`src/rtl/muldiv_seq_pkg.sv`:
```
// rtl/muldiv_seq_pkg.sv - shared RV32M encodings and op-class helpers
package muldiv_seq_pkg;

  localparam logic [6:0] OPCODE_OP     = 7'b0110011;
  localparam logic [6:0] FUNCT7_MULDIV = 7'b0000001;

  typedef enum logic [2:0] {
    OP_MUL    = 3'd0,
    OP_MULH   = 3'd1,
    OP_MULHSU = 3'd2,
    OP_MULHU  = 3'd3,
    OP_DIV    = 3'd4,
    OP_DIVU   = 3'd5,
    OP_REM    = 3'd6,
    OP_REMU   = 3'd7
  } mop_e;

  function automatic logic is_div_op(input logic [2:0] f);
    return f[2];
  endfunction

  function automatic logic a_signed(input logic [2:0] f);
    return f inside {OP_MUL, OP_MULH, OP_MULHSU, OP_DIV, OP_REM};
  endfunction

  function automatic logic b_signed(input logic [2:0] f);
    return f inside {OP_MUL, OP_MULH, OP_DIV, OP_REM};
  endfunction

endpackage

```
`src/rtl/muldiv_seq_if.sv`:
```
// rtl/muldiv_seq_if.sv - EXE-side request/response bundle for the M-unit
interface muldiv_seq_if #(
  parameter int XLEN = 32
);
  logic            req_i;
  logic [2:0]      funct3_i;
  logic [XLEN-1:0] rs1_val_i;
  logic [XLEN-1:0] rs2_val_i;
  logic            flush_i;
  logic            stall_o;
  logic            busy_o;
  logic            done_o;
  logic [XLEN-1:0] result_o;

  modport master (
    output req_i, funct3_i, rs1_val_i, rs2_val_i, flush_i,
    input  stall_o, busy_o, done_o, result_o
  );

  modport slave (
    input  req_i, funct3_i, rs1_val_i, rs2_val_i, flush_i,
    output stall_o, busy_o, done_o, result_o
  );
endinterface

```
`src/rtl/muldiv_iter.sv`:
```
// rtl/muldiv_iter.sv - one radix-2 shift-add or restoring shift-subtract step
module muldiv_iter #(
  parameter int XLEN = 32
) (
  input  logic            is_div_i,
  input  logic [XLEN-1:0] hi_i,
  input  logic [XLEN-1:0] lo_i,
  input  logic [XLEN-1:0] opb_i,
  output logic [XLEN-1:0] hi_o,
  output logic [XLEN-1:0] lo_o
);
  logic [XLEN:0] sum;
  logic [XLEN:0] rem_sh;
  logic [XLEN:0] diff;

  // Multiply: hi is the running partial product, lo the multiplier shifting out.
  // Divide: hi is the partial remainder, lo the dividend shifting into quotient.
  always_comb begin
    sum    = {1'b0, hi_i} + (lo_i[0] ? {1'b0, opb_i} : '0);
    rem_sh = {hi_i, lo_i[XLEN-1]};
    diff   = rem_sh - {1'b0, opb_i};
    hi_o   = sum[XLEN:1];
    lo_o   = {sum[0], lo_i[XLEN-1:1]};
    if (is_div_i) begin
      if (!diff[XLEN]) begin
        hi_o = diff[XLEN-1:0];
        lo_o = {lo_i[XLEN-2:0], 1'b1};
      end else begin
        hi_o = rem_sh[XLEN-1:0];
        lo_o = {lo_i[XLEN-2:0], 1'b0};
      end
    end
  end
endmodule

```
`src/rtl/muldiv_seq.sv`:
```
// rtl/muldiv_seq.sv - iterative RV32M multiply/divide unit with pipeline stall
module muldiv_seq
  import muldiv_seq_pkg::*;
#(
  parameter int XLEN = 32,
  parameter int ITER = 32
) (
  input  logic         clk_i,
  input  logic         rst_n_i,
  muldiv_seq_if.slave  bus
);
  localparam int CW = $clog2(ITER) + 1;

  typedef enum logic [1:0] {S_IDLE, S_CALC, S_FINISH} state_e;

  state_e          state_q, state_d;
  logic [CW-1:0]   cnt_q, cnt_d;
  logic [2:0]      op_q, op_d;
  logic [XLEN-1:0] hi_q, hi_d, lo_q, lo_d, opb_q, opb_d;
  logic [XLEN-1:0] result_q, result_d;
  logic            sa_q, sa_d, sb_q, sb_d;

  logic [XLEN-1:0]   hi_n, lo_n;
  logic              a_neg, b_neg, div0, ovf;
  logic [XLEN-1:0]   mag_a, mag_b;
  logic [2*XLEN-1:0] prod, prod_s;
  logic [XLEN-1:0]   quot_s, rem_s, fin_res;

  muldiv_iter #(.XLEN(XLEN)) u_iter (
    .is_div_i (op_q[2]),
    .hi_i     (hi_q),
    .lo_i     (lo_q),
    .opb_i    (opb_q),
    .hi_o     (hi_n),
    .lo_o     (lo_n)
  );

  always_comb begin
    a_neg = a_signed(bus.funct3_i) & bus.rs1_val_i[XLEN-1];
    b_neg = b_signed(bus.funct3_i) & bus.rs2_val_i[XLEN-1];
    mag_a = a_neg ? -bus.rs1_val_i : bus.rs1_val_i;
    mag_b = b_neg ? -bus.rs2_val_i : bus.rs2_val_i;
    div0  = is_div_op(bus.funct3_i) && (bus.rs2_val_i == '0);
    ovf   = (bus.funct3_i == OP_DIV || bus.funct3_i == OP_REM)
            && (bus.rs1_val_i == {1'b1, {(XLEN-1){1'b0}}})
            && (bus.rs2_val_i == '1);
  end

  // Sign correction uses the last step's outputs so the result lands on FINISH entry.
  always_comb begin
    prod    = {hi_n, lo_n};
    prod_s  = (sa_q ^ sb_q) ? -prod : prod;
    quot_s  = (sa_q ^ sb_q) ? -lo_n : lo_n;
    rem_s   = sa_q ? -hi_n : hi_n;
    case (op_q)
      OP_MUL:                       fin_res = prod_s[XLEN-1:0];
      OP_MULH, OP_MULHSU, OP_MULHU: fin_res = prod_s[2*XLEN-1:XLEN];
      OP_DIV, OP_DIVU:              fin_res = quot_s;
      default:                      fin_res = rem_s;
    endcase
  end

  always_comb begin
    state_d  = state_q;
    cnt_d    = cnt_q;
    op_d     = op_q;
    hi_d     = hi_q;
    lo_d     = lo_q;
    opb_d    = opb_q;
    sa_d     = sa_q;
    sb_d     = sb_q;
    result_d = result_q;
    case (state_q)
      S_IDLE: begin
        if (bus.req_i && !bus.flush_i) begin
          op_d  = bus.funct3_i;
          sa_d  = a_neg;
          sb_d  = b_neg;
          cnt_d = '0;
          hi_d  = '0;
          lo_d  = is_div_op(bus.funct3_i) ? mag_a : mag_b;
          opb_d = is_div_op(bus.funct3_i) ? mag_b : mag_a;
          if (div0) begin
            state_d  = S_FINISH;
            result_d = bus.funct3_i[1] ? bus.rs1_val_i : '1;
          end else if (ovf) begin
            state_d  = S_FINISH;
            result_d = bus.funct3_i[1] ? '0 : bus.rs1_val_i;
          end else begin
            state_d = S_CALC;
          end
        end
      end
      S_CALC: begin
        if (bus.flush_i) begin
          state_d = S_IDLE;
        end else begin
          hi_d  = hi_n;
          lo_d  = lo_n;
          cnt_d = cnt_q + 1'b1;
          if (cnt_q == CW'(ITER - 1)) begin
            state_d  = S_FINISH;
            result_d = fin_res;
          end
        end
      end
      default: state_d = S_IDLE;
    endcase
  end

  always_ff @(posedge clk_i or negedge rst_n_i) begin
    if (!rst_n_i) begin
      state_q  <= S_IDLE;
      cnt_q    <= '0;
      op_q     <= '0;
      hi_q     <= '0;
      lo_q     <= '0;
      opb_q    <= '0;
      sa_q     <= 1'b0;
      sb_q     <= 1'b0;
      result_q <= '0;
    end else begin
      state_q  <= state_d;
      cnt_q    <= cnt_d;
      op_q     <= op_d;
      hi_q     <= hi_d;
      lo_q     <= lo_d;
      opb_q    <= opb_d;
      sa_q     <= sa_d;
      sb_q     <= sb_d;
      result_q <= result_d;
    end
  end

  assign bus.busy_o   = (state_q != S_IDLE);
  assign bus.done_o   = (state_q == S_FINISH) && !bus.flush_i;
  assign bus.stall_o  = bus.req_i && !bus.done_o;
  assign bus.result_o = result_q;
endmodule

```
`src/flat_wrapper.sv`:
```
// flat-port wrapper written by rule: the top's interface ports become plain ports
module muldiv_seq_flat import muldiv_seq_pkg::*;
#(
  parameter int XLEN = 32,
  parameter int ITER = 32
)
  (clk_i, rst_n_i, bus_req_i, bus_funct3_i, bus_rs1_val_i, bus_rs2_val_i, bus_flush_i, bus_stall_o, bus_busy_o, bus_done_o, bus_result_o);
  muldiv_seq_if #(.XLEN(XLEN)) bus_i ();
  input  logic clk_i;
  input  logic rst_n_i;
  input wire logic [$bits(bus_i.req_i)-1:0] bus_req_i;
  input wire logic [$bits(bus_i.funct3_i)-1:0] bus_funct3_i;
  input wire logic [$bits(bus_i.rs1_val_i)-1:0] bus_rs1_val_i;
  input wire logic [$bits(bus_i.rs2_val_i)-1:0] bus_rs2_val_i;
  input wire logic [$bits(bus_i.flush_i)-1:0] bus_flush_i;
  output wire logic [$bits(bus_i.stall_o)-1:0] bus_stall_o;
  output wire logic [$bits(bus_i.busy_o)-1:0] bus_busy_o;
  output wire logic [$bits(bus_i.done_o)-1:0] bus_done_o;
  output wire logic [$bits(bus_i.result_o)-1:0] bus_result_o;
  assign bus_i.req_i = bus_req_i;
  assign bus_i.funct3_i = bus_funct3_i;
  assign bus_i.rs1_val_i = bus_rs1_val_i;
  assign bus_i.rs2_val_i = bus_rs2_val_i;
  assign bus_i.flush_i = bus_flush_i;
  assign bus_stall_o = bus_i.stall_o;
  assign bus_busy_o = bus_i.busy_o;
  assign bus_done_o = bus_i.done_o;
  assign bus_result_o = bus_i.result_o;
  muldiv_seq #(.XLEN(XLEN), .ITER(ITER)) u_core (.clk_i(clk_i), .rst_n_i(rst_n_i), .bus(bus_i));
endmodule
```
`config.mk`:
```
export PLATFORM = asap7
export DESIGN_NAME = muldiv_seq_flat
export DESIGN_NICKNAME = d
export VERILOG_FILES = /design/src/rtl/muldiv_seq_pkg.sv /design/src/rtl/muldiv_seq_if.sv /design/src/rtl/muldiv_iter.sv /design/src/rtl/muldiv_seq.sv /design/src/flat_wrapper.sv
export SDC_FILE = /design/constraint.sdc
export NUM_CORES = 1
export LEC_CHECK = 0
export BUFFER_PORTS_ARGS = -buffer_cell BUFx4_ASAP7_75t_R
export CORE_AREA = 3 3 26.9 27.1
export CORNER = TC
export CTS_CLUSTER_DIAMETER = 8
export DETAILED_ROUTE_END_ITERATION = 8
export DIE_AREA = 0 0 29.9 30.1
export GPL_TIMING_DRIVEN = 1
export PLACE_DENSITY = 0.84
export SYNTH_ARGS = -nofsm -noshare
export SYNTH_HDL_FRONTEND = slang
export SYNTH_SLANG_ARGS = --single-unit
```
`constraint.sdc`:
```
# times in ps, capacitances in fF
create_clock -name clk_i -period 1020 [get_ports clk_i]
set_input_delay 153 -clock clk_i [delete_from_list [all_inputs] [get_ports clk_i]]
set_output_delay 153 -clock clk_i [all_outputs]
set_load 2 [all_outputs]
```
Word-level counts from Yosys, hierarchy flattened
Index checks and enable logic that the tools add are counted.
Widths: inputs -> output; s select.
{"block": "totals", "register_bits": 141, "latch_bits": 0, "ram_bits": 0, "mem_bits_ro": 0, "input_bits": 71, "output_inout_bits": 35, "elab_cells": 98, "n_memories": 0}
{"block": "op_classes", "n_addsub": 8, "n_mul": 0, "div": 0, "magnitude_cmp": 0, "n_eq_ne": 19, "n_shift": 0, "muxes": 36, "n_bitwise": 3, "reduce_logical": 23}
{"operator": "$mux 32", "n": 21}
{"operator": "$pmux 32 s2", "n": 3}
{"operator": "$neg 32->32", "n": 4}
{"operator": "$pmux 32 s3", "n": 1}
{"operator": "$eq 32x32->1 const B", "n": 2}
{"operator": "$mux 64", "n": 1}
{"operator": "$neg 64->64", "n": 1}
{"operator": "$add 32x33->33", "n": 1}
{"operator": "$sub 33x32->33", "n": 1}
{"operator": "$logic_not 32->1", "n": 1}
{"operator": "$eq 3x3->1 const B", "n": 4}
{"operator": "$mux 6", "n": 2}
{"operator": "$pmux 6 s2", "n": 1}
{"operator": "$mux 2", "n": 5}
{"operator": "$eq 3x2->1 const B", "n": 3}
{"operator": "$add 6x1->6 const B", "n": 1}
{"operator": "$eq 3x1->1 const B", "n": 2}
{"operator": "$eq 6x5->1 const B", "n": 1}
{"operator": "$logic_and 1x1->1", "n": 6}
{"operator": "$logic_not 3->1", "n": 2}
{"operator": "$reduce_and 5->1", "n": 1}
{"operator": "$reduce_bool 5->1", "n": 1}
{"operator": "$ne 2x1->1 const B", "n": 2}
{"operator": "$pmux 2 s2", "n": 1}
{"operator": "17 further kinds", "n": 21}

Logic depth before layout (Yosys ltp)
Gate-level depths: netlist of the first run.
{"block": "logic_depth", "word_depth": 9, "ltp_mapped": 24, "ltp_nobuf": 17}

Hierarchy
A second synthesis of the first run with hierarchy kept.
{"block": "unflattened", "cells_unflattened": 2549, "area_unflattened_um2": 302.520}
{"module": "muldiv_seq", "instances": 1, "cells_each": 1513, "area_each_um2": 190.969, "seq_area_each_um2": 53.450}
{"module": "muldiv_iter", "instances": 1, "cells_each": 1036, "area_each_um2": 111.552, "seq_area_each_um2": 0.000}

Worst setup path before layout of the first run
OpenSTA, ideal clock, no wires.
{"block": "synth_timing", "path_kind": "register to register", "from": "reg u_core.lo_q[0]", "to": "reg u_core.result_q[20], in the netlist u_core.bus.result_o[20]", "setup_ps": 22.7, "arrival_time_ps": 774.5, "t_required_ps": 997.3, "setup_slack_ps": 222.8, "stages_incl_launch_ff": 25, "path_buffers": 8, "synth_period_minus_slack_ps": 797.2, "cell_sequence": "DFFASRHQNx1 > BUFx2 > BUFx2 > BUFx2 > BUFx2 > BUFx2 > BUFx2 > OR2x2 > FAx1 > INVx1 > OR4x1 > OA21x2 > AO31x2 > AO21x1 > NAND2x1 > XNOR2x2 > AO221x1 > BUFx2 > AND4x1 > AND4x2 > BUFx3 > AO21x1 > XNOR2x2 > OA211x2 > AOI21x1"}
{"block": "synth_via", "elab_chain_cells": 9, "elab_cells_between_ends": 14, "classes_between": "add/sub (4); mux (10)"}
{"item": "start, declared", "line_no": "muldiv_seq.sv:19", "rtl": "logic [XLEN-1:0] hi_q, hi_d, lo_q, lo_d, opb_q, opb_d;"}
{"item": "start signal, assigned", "line_no": "muldiv_seq.sv:127", "rtl": "lo_q <= lo_d;"}
{"item": "$mux 32", "line_no": "muldiv_iter.sv:19", "rtl": "sum = {1'b0, hi_i} + (lo_i[0] ? {1'b0, opb_i} : '0);"}
{"item": "$add 32x33->33", "line_no": "muldiv_iter.sv:19"}
{"item": "$mux 32", "line_no": "muldiv_iter.sv:24", "rtl": "if (is_div_i) begin"}
{"item": "$neg 64->64 / $neg 32->32 (equally long branches)", "line_no": "muldiv_seq.sv:52, muldiv_seq.sv:54"}
{"item": "$mux 64 / $mux 32 (equally long branches)", "line_no": "muldiv_seq.sv:52, muldiv_seq.sv:54"}
{"item": "$pmux 32 s3 *", "line_no": "muldiv_seq.sv:55", "rtl": "case (op_q)"}
{"item": "$mux 32 *", "line_no": "muldiv_seq.sv:101", "rtl": "if (cnt_q == CW'(ITER - 1)) begin"}
{"item": "$mux 32 *", "line_no": "muldiv_seq.sv:95", "rtl": "if (bus.flush_i) begin"}
{"item": "$pmux 32 s2 *", "line_no": "muldiv_seq.sv:73", "rtl": "case (state_q)"}
{"item": "end signal, assigned", "line_no": "muldiv_seq.sv:131", "rtl": "result_q <= result_d;"}
{"item": "end, declared", "line_no": "muldiv_seq.sv:20", "rtl": "logic [XLEN-1:0] result_q, result_d;"}
Mark *: on every way between the ends. The rest lies on a longest branch, timed or not. The select of a mux whose other input is x is not followed.
A chain may end at the register's enable or synchronous reset.

Final worst setup path of the first run
{"block": "layout_timing", "from": "reg u_core.opb_q[0]", "to": "reg u_core.result_q[20], in the netlist u_core.bus.result_o[20]"}
{"block": "layout_via", "elab_chain_cells": 9, "elab_cells_between_ends": 17, "classes_between": "add/sub (5); mux (12)"}
{"item": "start, declared", "line_no": "muldiv_seq.sv:19"}
{"item": "start signal, assigned", "line_no": "muldiv_seq.sv:128", "rtl": "opb_q <= opb_d;"}
{"item": "$sub 33x32->33 / $mux 32 (equally long branches)", "line_no": "muldiv_iter.sv:21, muldiv_iter.sv:19"}
{"item": "$mux 1 (tied with other cells)", "line_no": "muldiv_iter.sv:25", "rtl": "if (!diff[XLEN]) begin"}
{"item": "$mux 32", "line_no": "muldiv_iter.sv:24"}
{"item": "$neg 64->64 (tied with other cells)", "line_no": "muldiv_seq.sv:52", "rtl": "prod_s = (sa_q ^ sb_q) ? -prod : prod;"}
{"item": "$mux 64 (tied with other cells)", "line_no": "muldiv_seq.sv:52"}
{"item": "$pmux 32 s3 *", "line_no": "muldiv_seq.sv:55"}
{"item": "$mux 32 *", "line_no": "muldiv_seq.sv:101"}
{"item": "$mux 32 *", "line_no": "muldiv_seq.sv:95"}
{"item": "$pmux 32 s2 *", "line_no": "muldiv_seq.sv:73"}
Marked as above.

==> results of run 1 <==
## final cells by class
cell class	count	area [µm²]	area share, %
timing repair buffer	127	12.8	3.92
tie	141	6.17	1.89
inverter	178	7.84	2.40
multi-input combinational	2058	234	71.7
tap	176	5.13	1.57
clock inverter	11	1.22	0.375
sequential	141	53.5	16.4
clock buffer	21	5.83	1.78
## where the power goes
group / internal (W) / total, W / switching [W]
combinational: 0.000839 / 0.00177 / 0.000931
sequential: 0.000243 / 0.000379 / 0.000136
clock: 0.000125 / 0.000210 / 0.0000845
## flip-flops by register name, summed over array words and instances, names as in the netlist
register	cells
u_core.bus.result_o	32
u_core.state_q	2
u_core.lo_q	32
u_core.hi_q	32
u_core.cnt_q	6
u_core.sb_q	1
u_core.opb_q	32
u_core.op_q	3
u_core.sa_q	1
## cell families (layout without fill, tap and decap cells)
logic type,Yosys count,count (layout),share of synthesized area [%]
flip-flops,141,141,17.2
buffers and inverters,392,337,7.57
XOR/XNOR,244,244,12.6
other,1,141,0.0140
AND/OR/NAND/NOR,908,908,27.7
AO/OA/AOI/OAI,841,841,32.2
adder cells (fa/ha/maj),65,65,2.79
## cell usage in the layout (no fill, tap or decap), types with 4 or more instances in the layout
cell type / instances
AO21x1: 245
BUFx4: 105
AOI221x1: 10
OAI21x1: 60
AND4x1: 72
NAND2x1: 120
XNOR2x2: 209
AO221x1: 44
AND2x2: 210
INVx2: 4
NOR3x1: 24
XOR2x2: 35
TIEHIx1: 141
DFFASRHQNx1: 141
AO31x2: 22
AND3x1: 100
OR2x2: 71
AO32x1: 44
OR5x1: 30
OA211x2: 108
OA22x2: 6
OR4x1: 41
BUFx16f: 16
AO22x1: 19
NOR2x1: 87
AOI21x1: 67
AOI211x1: 25
INVx5: 4
OAI22x1: 12
AOI22x1: 14
BUFx3: 19
MAJx2: 63
AO211x2: 11
INVx4: 4
OA21x2: 126
AND5x1: 29
NAND3x1: 19
OR3x1: 103
OA31x2: 20
INVx1: 174
## routing by layer
| layer | routed length (µm) | vias to the layer above |
|---|---|---|
| M1 | - | 9407 |
| M2 | 2680 | 14400 |
| M3 | 4360 | 2908 |
| M4 | 1760 | 287 |
| M5 | 386 | 16 |
| M6 | 9 | 8 |
| M7 | 27 | - |
## worst paths after layout
check	endpoint	slack (ps)	cells past startpoint
max	u_core.bus.result_o[20]	117	17
min	u_core.bus.result_o[4]	57	1
max reg2reg	u_core.bus.result_o[20]	117	17
min in group asynchronous	u_core.lo_q[7]	87	1
max in group asynchronous	u_core.hi_q[20]	755	2
min reg2reg	u_core.bus.result_o[4]	57	1
## metrics by stage
stage,setup WS [ps],instances,area [µm²],hold WS [ps]
after floorplan,223,2732,317,54.8
after global placement,134,2820,320,56.7
after detailed placement,125,2821,320,57.7
after CTS,144,2853,327,57.4
after global routing,102,2853,327,58.8
final,117,2853,327,57.0
## worst max-delay path, cell delays in order (launching register included)
cell         delay, ps
DFFASRHQNx1         79
INVx1               28
AND2x2              30
FAx1                31
MAJx2               37
MAJx2               27
AO21x1              30
AND4x1              52
OAI21x1             46
NOR2x1              70
OR3x1               95
AO221x1             68
AND3x1              73
AND4x2              83
AND3x1              43
NOR3x1              18
OR3x1               40
AOI21x1             12
==> flow_summary.json, run 1 <==
{
  "finClkSkew_ps": 10.9,
  "core_area_um2": 567,
  "relSlewSlack_pct": -3.40,
  "violations": "max-slew violations",
  "syn_area_um2": 311,
  "peakVddDrop_mv": 3.28,
  "p_total_w": 0.00236,
  "overflow": 0,
  "grt_max_degree": 92,
  "reg2reg_from": "u_core.opb_q[0]",
  "initial_core_util_pct": 54.9,
  "die-width_um": 29.9,
  "syn_area_per_cell_um2": 0.120,
  "hold_class": "flop to flop",
  "cts_buffers": 17,
  "rows": 88,
  "hp-start": "u_core.bus.result_o[4]",
  "synth_cells": 2592,
  "synthTopCellsByCount": "245 x AO21x1, 210 x AND2x2, 209 x XNOR2x2",
  "cts_max_path_buffers": 2,
  "crit_path_end_kind": "flop",
  "setup_tns_ps": 0,
  "setup_viol": 0,
  "yosys.area.top_type": "DFFASRHQNx1",
  "dominantRegCellSynth": "DFFASRHQNx1",
  "cp.arrival_ps": 966,
  "async_reset_ff_share_pct": 100,
  "die-area_um2": 900,
  "path_max_fanout": 17,
  "gp_congestion": 0.686,
  "die_height_um": 30.1,
  "yosysWarnings": 1,
  "rsz0062_at_grt": "false",
  "worstPathRequired_ps": 1084,
  "port_buffers": 105,
  "ys_seq_area_share_pct": 17.2,
  "h-tree-depth": 4,
  "drtIter0Drc": 985,
  "worst_slew_pin_slew_ps": 331,
  "status": "complete, but fails checks",
  "fill_cells": 2736,
  "nets": 2737,
  "via_count": 27100,
  "cts_setup_buffers": 0,
  "maxCapViolCount": 0,
  "power_density_nw_per_um2": 7220,
  "drive_gt1_share_pct": 39.4,
  "yosysMostFrequentCell": "AO21x1",
  "dr.pass1.iters": 4,
  "clk_latency_ps": 87,
  "grt.busiest_layer": "M2",
  "hold_viol": 0,
  "drc": 0,
  "place_hpwl_mm": 7.19,
  "grt_usage_pct": 11.8,
  "slew_viol_final": 12,
  "wl_per_cell_um": 3.23,
  "ctsRootBufferMaster": "BUFx8",
  "vias_per_cell": 9.48,
  "cts.clk_slew.worst_paths_ps": 14,
  "fmax_ghz": 1.11,
  "critPathLaunchType": "flop",
  "routed_wirelength_mm": 9.22,
  "grt_use_m3_pct": 23.3,
  "synth_cell_types": 44,
  "pin_count": 106,
  "critical_path_class": "flop to flop",
  "synthDominantCellAreaShare_pct": 17.2,
  "grt_pass1_wl_mm": 13.4,
  "syn_to_final_growth_pct": 4.95,
  "hold_buffers": 0,
  "grt_use_m4_pct": 5.39,
  "fin_crit_sh_pct": 88.5,
  "netlist_top_cells_area": "DFFASRHQNx1 17%, XNOR2x2 11%, AO21x1 6.9%",
  "use_m2_pct": 25.2,
  "final_util_pct": 57.6,
  "crit_start": "u_core.opb_q[0]",
  "clock_sinks": 141,
  "p_leak_nw": 256,
  "ant_nets": 0,
  "antennaDiodeCount": 0,
  "min_period_ps": 903,
  "synth_seq_cells": 141,
  "grt_pass1_vias": 23100,
  "cts_tree": "done",
  "cts-resized-gates": 0
}
Power figures use the tool's default switching activity.
==> run 2, diff against run 1 <==
- ABC_AREA: unset -> 1
==> run 2 against run 1 <==
  * The flow now finishes without violations
  * First-iteration DRC count shrank 44%
  * Total power grew 33%
  * Final cell count increased by 12%
  * Cell area increased by 1.7%
  * Non-clock buffer count decreased by 5
  * Critical endpoint is now u_core.bus.result_o[26]
  * Largest power group unchanged
==> flow_summary.json, run 2 <==
{
  "status": "completed",
  "cp-endpoint": "u_core.bus.result_o[26]",
  "drive_gt1_share_pct": 21.8,
  "setup_viol": 0,
  "grt_max_degree": 102,
  "wl_m3_mm": 4.41,
  "synthAdderAreaFrac_pct": 0.216,
  "clk_latency_ps": 92,
  "fin_crit_sh_pct": 78.2,
  "rsz0062_at_grt": "false",
  "cts.clk_slew.worst_paths_ps": 13,
  "synth_comb_area_leader": "compound AO/OA/AOI/OAI gates",
  "hold_buffers": 0,
  "slew_viol_final": 0,
  "critPathLaunchType": "flop",
  "worstPathRequired_ps": 1080,
  "p_switching_w": 0.00175,
  "clockPowerShare_pct": 6.9,
  "fmax_ghz": 1.25,
  "pin_count": 106,
  "p_seq_share_pct": 11.5,
  "synthDominantCellAreaShare_pct": 17.2,
  "use_m2_pct": 24.9,
  "core_area_um2": 567,
  "initial_core_util_pct": 54.8,
  "p_leak_nw": 241,
  "wl_m2_mm": 2.62,
  "synth_seq_cells": 141,
  "nets": 3068,
  "place_hpwl_mm": 7.54,
  "critical_path_class": "flop to flop",
  "pwr-share-comb_pct": 81.6,
  "grt_usage_pct": 12.1,
  "antennaDiodeCount": 0,
  "cts_buffers": 17,
  "wl_m4_mm": 1.73,
  "swShare_pct": 55.8,
  "yosysWarnings": 1,
  "power_density_nw_per_um2": 9450,
  "min_period_ps": 798,
  "port_buffers": 105,
  "reg2reg_from": "u_core.lo_q[0]",
  "drtIter0Drc": 554,
  "path_max_fanout": 24,
  "cts_setup_buffers": 0,
  "layout_common_cells": "401 x INVx1, 362 x NAND2x1, 317 x NOR2x1",
  "final_cells": 3182,
  "rows": 88,
  "crit_start": "u_core.lo_q[0]",
  "synth_cell_types": 44,
  "yosys.area.top_type": "DFFASRHQNx1",
  "final_common_cell": "INVx1",
  "hold_class": "flop to flop",
  "gp_congestion": 0.696,
  "worst_slew_pin_slew_ps": 300,
  "async_reset_ff_share_pct": 100,
  "synth_compound_area_share_pct": 33.1,
  "syn_to_final_growth_pct": 6.95,
  "synthSimpleGateAreaFrac_pct": 31.2,
  "grt_pass1_wl_mm": 13.5,
  "r2r_cells": 21,
  "internal_power_w": 0.00139,
  "peakVddDrop_mv": 3.23,
  "h-tree-depth": 4,
  "placed_cell_area_um2": 324,
  "yosysMostFrequentCell": "INVx1",
  "setup_tns_ps": 0,
  "netlist_top_cells_area": "DFFASRHQNx1 17%, NAND2x1 10%, OAI21x1 8.9%",
  "ctsRootBufferMaster": "BUFx8",
  "syn_area_per_cell_um2": 0.109,
  "die-width_um": 29.9,
  "relSlewSlack_pct": 6.25,
  "die-area_um2": 900,
  "cts_max_path_buffers": 2,
  "cts_tree": "done",
  "final_util_pct": 58.6,
  "synthXorXnorAreaFrac_pct": 9.30,
  "ant_nets": 0,
  "drc": 0,
  "final_area_um2": 332,
  "cp.arrival_ps": 858,
  "grt_pass1_vias": 23400,
  "overflow": 0,
  "wl_per_cell_um": 2.90,
  "synthTopCellsByCount": "403 x INVx1, 362 x NAND2x1, 317 x NOR2x1",
  "r2r_slack_ps": 222,
  "finClkSkew_ps": 16.7,
  "vias_per_cell": 8.36,
  "syn_area_um2": 311,
  "maxCapViolCount": 0,
  "dp.cells": 3150,
  "rr_endpoint": "u_core.bus.result_o[26]",
  "via_count": 26600,
  "synth_cells": 2839,
  "grt.busiest_layer": "M2",
  "dominantRegCellSynth": "DFFASRHQNx1",
  "dr.pass1.iters": 5,
  "cts-resized-gates": 0,
  "crit_path_end_kind": "flop",
  "die_height_um": 30.1,
  "grt_use_m4_pct": 5.58,
  "ys_seq_area_share_pct": 17.2,
  "hold_viol": 0,
  "grt_use_m3_pct": 24.1,
  "routed_wirelength_mm": 9.23,
  "clock_sinks": 141
}
[run 2: changes by cell type after synthesis, sizes merged, moves of 96 or more]
cell / previous run / this run
XOR2: 35 / 144
XNOR2: 209 / 35
INV: 178 / 412
OA211: 108 / 12
NAND2: 120 / 376
AOI21: 67 / 214
NOR2: 87 / 330
OAI21: 60 / 238
[run 2: worst min-delay path by stage]
stage	from	end	slack (ps)	depth (start not counted)
3_3_place_gp	u_core.lo_q[17]	u_core.lo_q[17]	57	1
2_1_floorplan	u_core.lo_q[16]	u_core.lo_q[16]	56	1
3_5_place_dp	u_core.lo_q[17]	u_core.lo_q[17]	58	1
4_1_cts	u_core.lo_q[17]	u_core.lo_q[17]	57	1
5_1_grt	u_core.lo_q[17]	u_core.lo_q[17]	60	1
6_report	u_core.lo_q[17]	u_core.lo_q[17]	58	1
[run 2: kinds of logic after synthesis]
family	count (synthesis)
adder cells (fa/ha/maj)	4
AO/OA/AOI/OAI	931
flip-flops	141
buffers and inverters	537
AND/OR/NAND/NOR	1046
other	1
XOR/XNOR	179
[run 2: cell type report]
type	count	area, µm²
fill	2824	235
multi-input combinational	2160	229
sequential	141	53.5
inverter	412	18.2
timing repair buffer	122	13.0
clock buffer	23	6.44
tie	141	6.17
tap	176	5.13
clock inverter	7	0.627
[run 2: power groups by stage]
| stage | logic, W | clock network, W | registers (W) |
|---|---|---|---|
| 5_1_grt | 0.00264 | 0.000221 | 0.000365 |
| 3_5_place_dp | 0.00251 | 0 | 0.000361 |
| 4_1_cts | 0.00252 | 0.000215 | 0.000359 |
| 3_3_place_gp | 0.00248 | 0 | 0.000359 |
| 2_1_floorplan | 0.00221 | 0 | 0.000316 |
| 6_report | 0.00256 | 0.000216 | 0.000362 |
[run 2: metrics by stage]
stage	hold WS [ps]	power (W)	worst slack, ps
floorplan	55.8	0.00253	399
global placement	57.0	0.00284	265
detailed placement	57.6	0.00287	254
CTS	57.3	0.00309	260
global route	59.8	0.00322	215
finish	58.2	0.00314	222
[run 2: critical path, stage by stage (launching register included)]
cell and delay, ps:
DFFASRHQNx1 145, BUFx3 71, NOR2x1 43, XOR2x2 44, NAND2x1 29, NOR2x1 32, NAND2x1 19, NOR2x1 16
OAI21x1 27, NAND2x1 23, OAI21x1 17, NOR2x1 20, AOI21x1 44, NOR2x1 37, NAND2x1 28, NOR2x2 21
NAND3x1 24, NAND2x1 19, AO21x1 29, AOI21x1 16, NOR3x1 24, OAI21x1 21
[run 2: routing by layer]
layer  vias to the layer above  part of all wire (%)
M7                           -                  0.18
M3                        2711                    48
M1                        9460                     -
M4                         313                    19
M5                          14                   4.8
M6                           4                  0.11
M2                       14100                    28
==> run 3, diff against run 2 <==
- PLACE_DENSITY: 0.84 -> 0.87
- clock period: 1020 -> 646 ps (I/O delays scaled with it)
==> run 3 against run 2 <==
  * Cell area rose by 3.7%
  * Via count increased by 0.49%
  * Sequential power increased by 47%
  * Routed wire length about the same
  * Die area stayed put
  * Largest cell class unchanged
==> flow_summary.json, run 3 (synthesis results as in run 2) <==
{
  "worst_slew_pin_slew_ps": 281,
  "wl_m4_mm": 1.82,
  "routed_wirelength_mm": 9.23,
  "grt_pass1_wl_mm": 13.4,
  "port_buffers": 105,
  "clk_latency_ps": 84,
  "grt_pass1_vias": 23000,
  "die-area_um2": 900,
  "slew_viol_final": 0,
  "peakVddDrop_mv": 6.19,
  "cts_tree": "done",
  "path_max_fanout": 11,
  "fill_cells": 2726,
  "fmax_ghz": 1.57,
  "p_total_w": 0.00523,
  "crit_path_end_kind": "flop",
  "h-tree-depth": 4,
  "ant_nets": 0,
  "reg2reg_from": "u_core.lo_q[0]",
  "wl_m3_mm": 4.42,
  "layout_common_cells": "398 x INVx1, 358 x NAND2x1, 314 x NOR2x1",
  "relSlewSlack_pct": 12.3,
  "drtIter0Drc": 696,
  "die-width_um": 29.9,
  "initial_core_util_pct": 54.8,
  "finClkSkew_ps": 7.63,
  "fin_hold_ws_ps": 38.3,
  "wl_m2_mm": 2.54,
  "final_common_cell": "INVx1",
  "drc": 0,
  "maxCapViolCount": 0,
  "rr_endpoint": "u_core.bus.result_o[30]",
  "setup_viol": 0,
  "vias_per_cell": 8.09,
  "grt_usage_pct": 11.9,
  "worstPathRequired_ps": 708,
  "clock_sinks": 141,
  "hold_class": "input port to asynchronous set/reset pin",
  "p_leak_nw": 257,
  "grt_max_degree": 142,
  "ctsRootBufferMaster": "BUFx8",
  "critPathLaunchType": "flop",
  "cts_max_path_buffers": 2,
  "r2r_slack_ps": 9,
  "pin_count": 106,
  "overflow": 0,
  "dr.pass1.iters": 4,
  "critical_path_class": "flop to flop",
  "hold_viol": 0,
  "place_hpwl_mm": 7.59,
  "cts.clk_slew.worst_paths_ps": 15,
  "power_density_nw_per_um2": 15200,
  "cts_buffers": 17,
  "min_period_ps": 637,
  "nets": 3187,
  "wl_per_cell_um": 2.80,
  "syn_to_final_growth_pct": 10.9,
  "r2r_cells": 22,
  "rows": 88,
  "die_height_um": 30.1,
  "gp_congestion": 0.670,
  "antennaDiodeCount": 0,
  "core_area_um2": 567,
  "status": "completed",
  "via_count": 26700,
  "fin_crit_sh_pct": 98.6,
  "cp.arrival_ps": 699,
  "drive_gt1_share_pct": 25.2
}
## run 3: cell count changes in the layout (fill, tap and decap cells not counted), sizes merged
| cell | change |
|---|---|
| NAND2 | +1 |
| INV | +2 |
| BUF | +113 |
| CKINVDC | +4 |
## run 3: routing by layer
layer | global-route usage, % | share of wire (%) | up-vias
M4 | 5.68 | 20 | 260
M5 | 3.95 | 4.8 | 4
M7 | 0 | 0.011 | -
M3 | 23.7 | 48 | 2692
M2 | 25.0 | 28 | 14100
M6 | 0 | 0.043 | 2
M1 | - | - | 9702
## run 3: critical path, cell delays in order, from the launching register on
cell,delay (ps)
DFFASRHQNx1,78
BUFx3,44
NOR2x1,37
XOR2x2,42
NAND2x1,24
NOR2x1,27
NAND2x1,21
NOR2x1,16
OAI21x1,26
NAND2x1,20
OAI21x1,17
NOR2x1,17
AOI21x1,28
NOR2x1,30
NAND2x1,27
NOR2x2,23
NAND2x1,18
OAI21x1,16
NAND2x1,21
NAND2x1,13
AOI21x1,16
NOR3x1,27
OAI21x1,15
## run 3: worst max path at each step
stage | slack [ps] | cells after the start | from | end
after floorplan | 66 | 25 | u_core.opb_q[0] | u_core.bus.result_o[26]
after global placement | 13 | 22 | u_core.lo_q[0] | u_core.bus.result_o[27]
after detailed placement | 7 | 18 | bus_rs2_val_i[0] | u_core.bus.result_o[20]
after CTS | 0.3 | 23 | u_core.lo_q[0] | u_core.bus.result_o[23]
after global routing | -10 | 26 | u_core.opb_q[0] | u_core.bus.result_o[29]
final | 9 | 22 | u_core.lo_q[0] | u_core.bus.result_o[30]
## run 3: layout make-up
class,count,area (µm²),share of cell area (%)
inverter,412,18.2,5.29
timing repair buffer,240,23.8,6.92
clock inverter,13,2.17,0.631
tap,176,5.13,1.49
tie,141,6.17,1.79
multi-input combinational,2161,230,66.8
sequential,141,53.5,15.5
clock buffer,18,5.38,1.56
## run 3: through the flow
stage	cells	instance area [µm²]	util, %	setup WS (ps)	TNS [ps]
floorplan	2979	317	-	65.8	0
global placement	3231	332	58.5	12.8	0
detailed placement	3231	332	58.5	7.34	0
CTS	3262	340	59.9	0.310	0
global route	3302	344	60.7	-9.85	-36.2
finish	3302	344	60.7	8.96	0
## run 3: where the power goes
part	switching (W)	total (W)	internal [W]	leakage, nW
clock	0.000138	0.000326	0.000188	10.1
sequential	0.000125	0.000533	0.000408	23.4
combinational	0.00258	0.00437	0.00178	223
total	0.00285	0.00523	0.00238	257
## run 3: repair_timing
item,CTS,global route
hold buffers,0,0
setup endpoints to repair,0,21
setup buffers,0,37
resized for setup,0,22
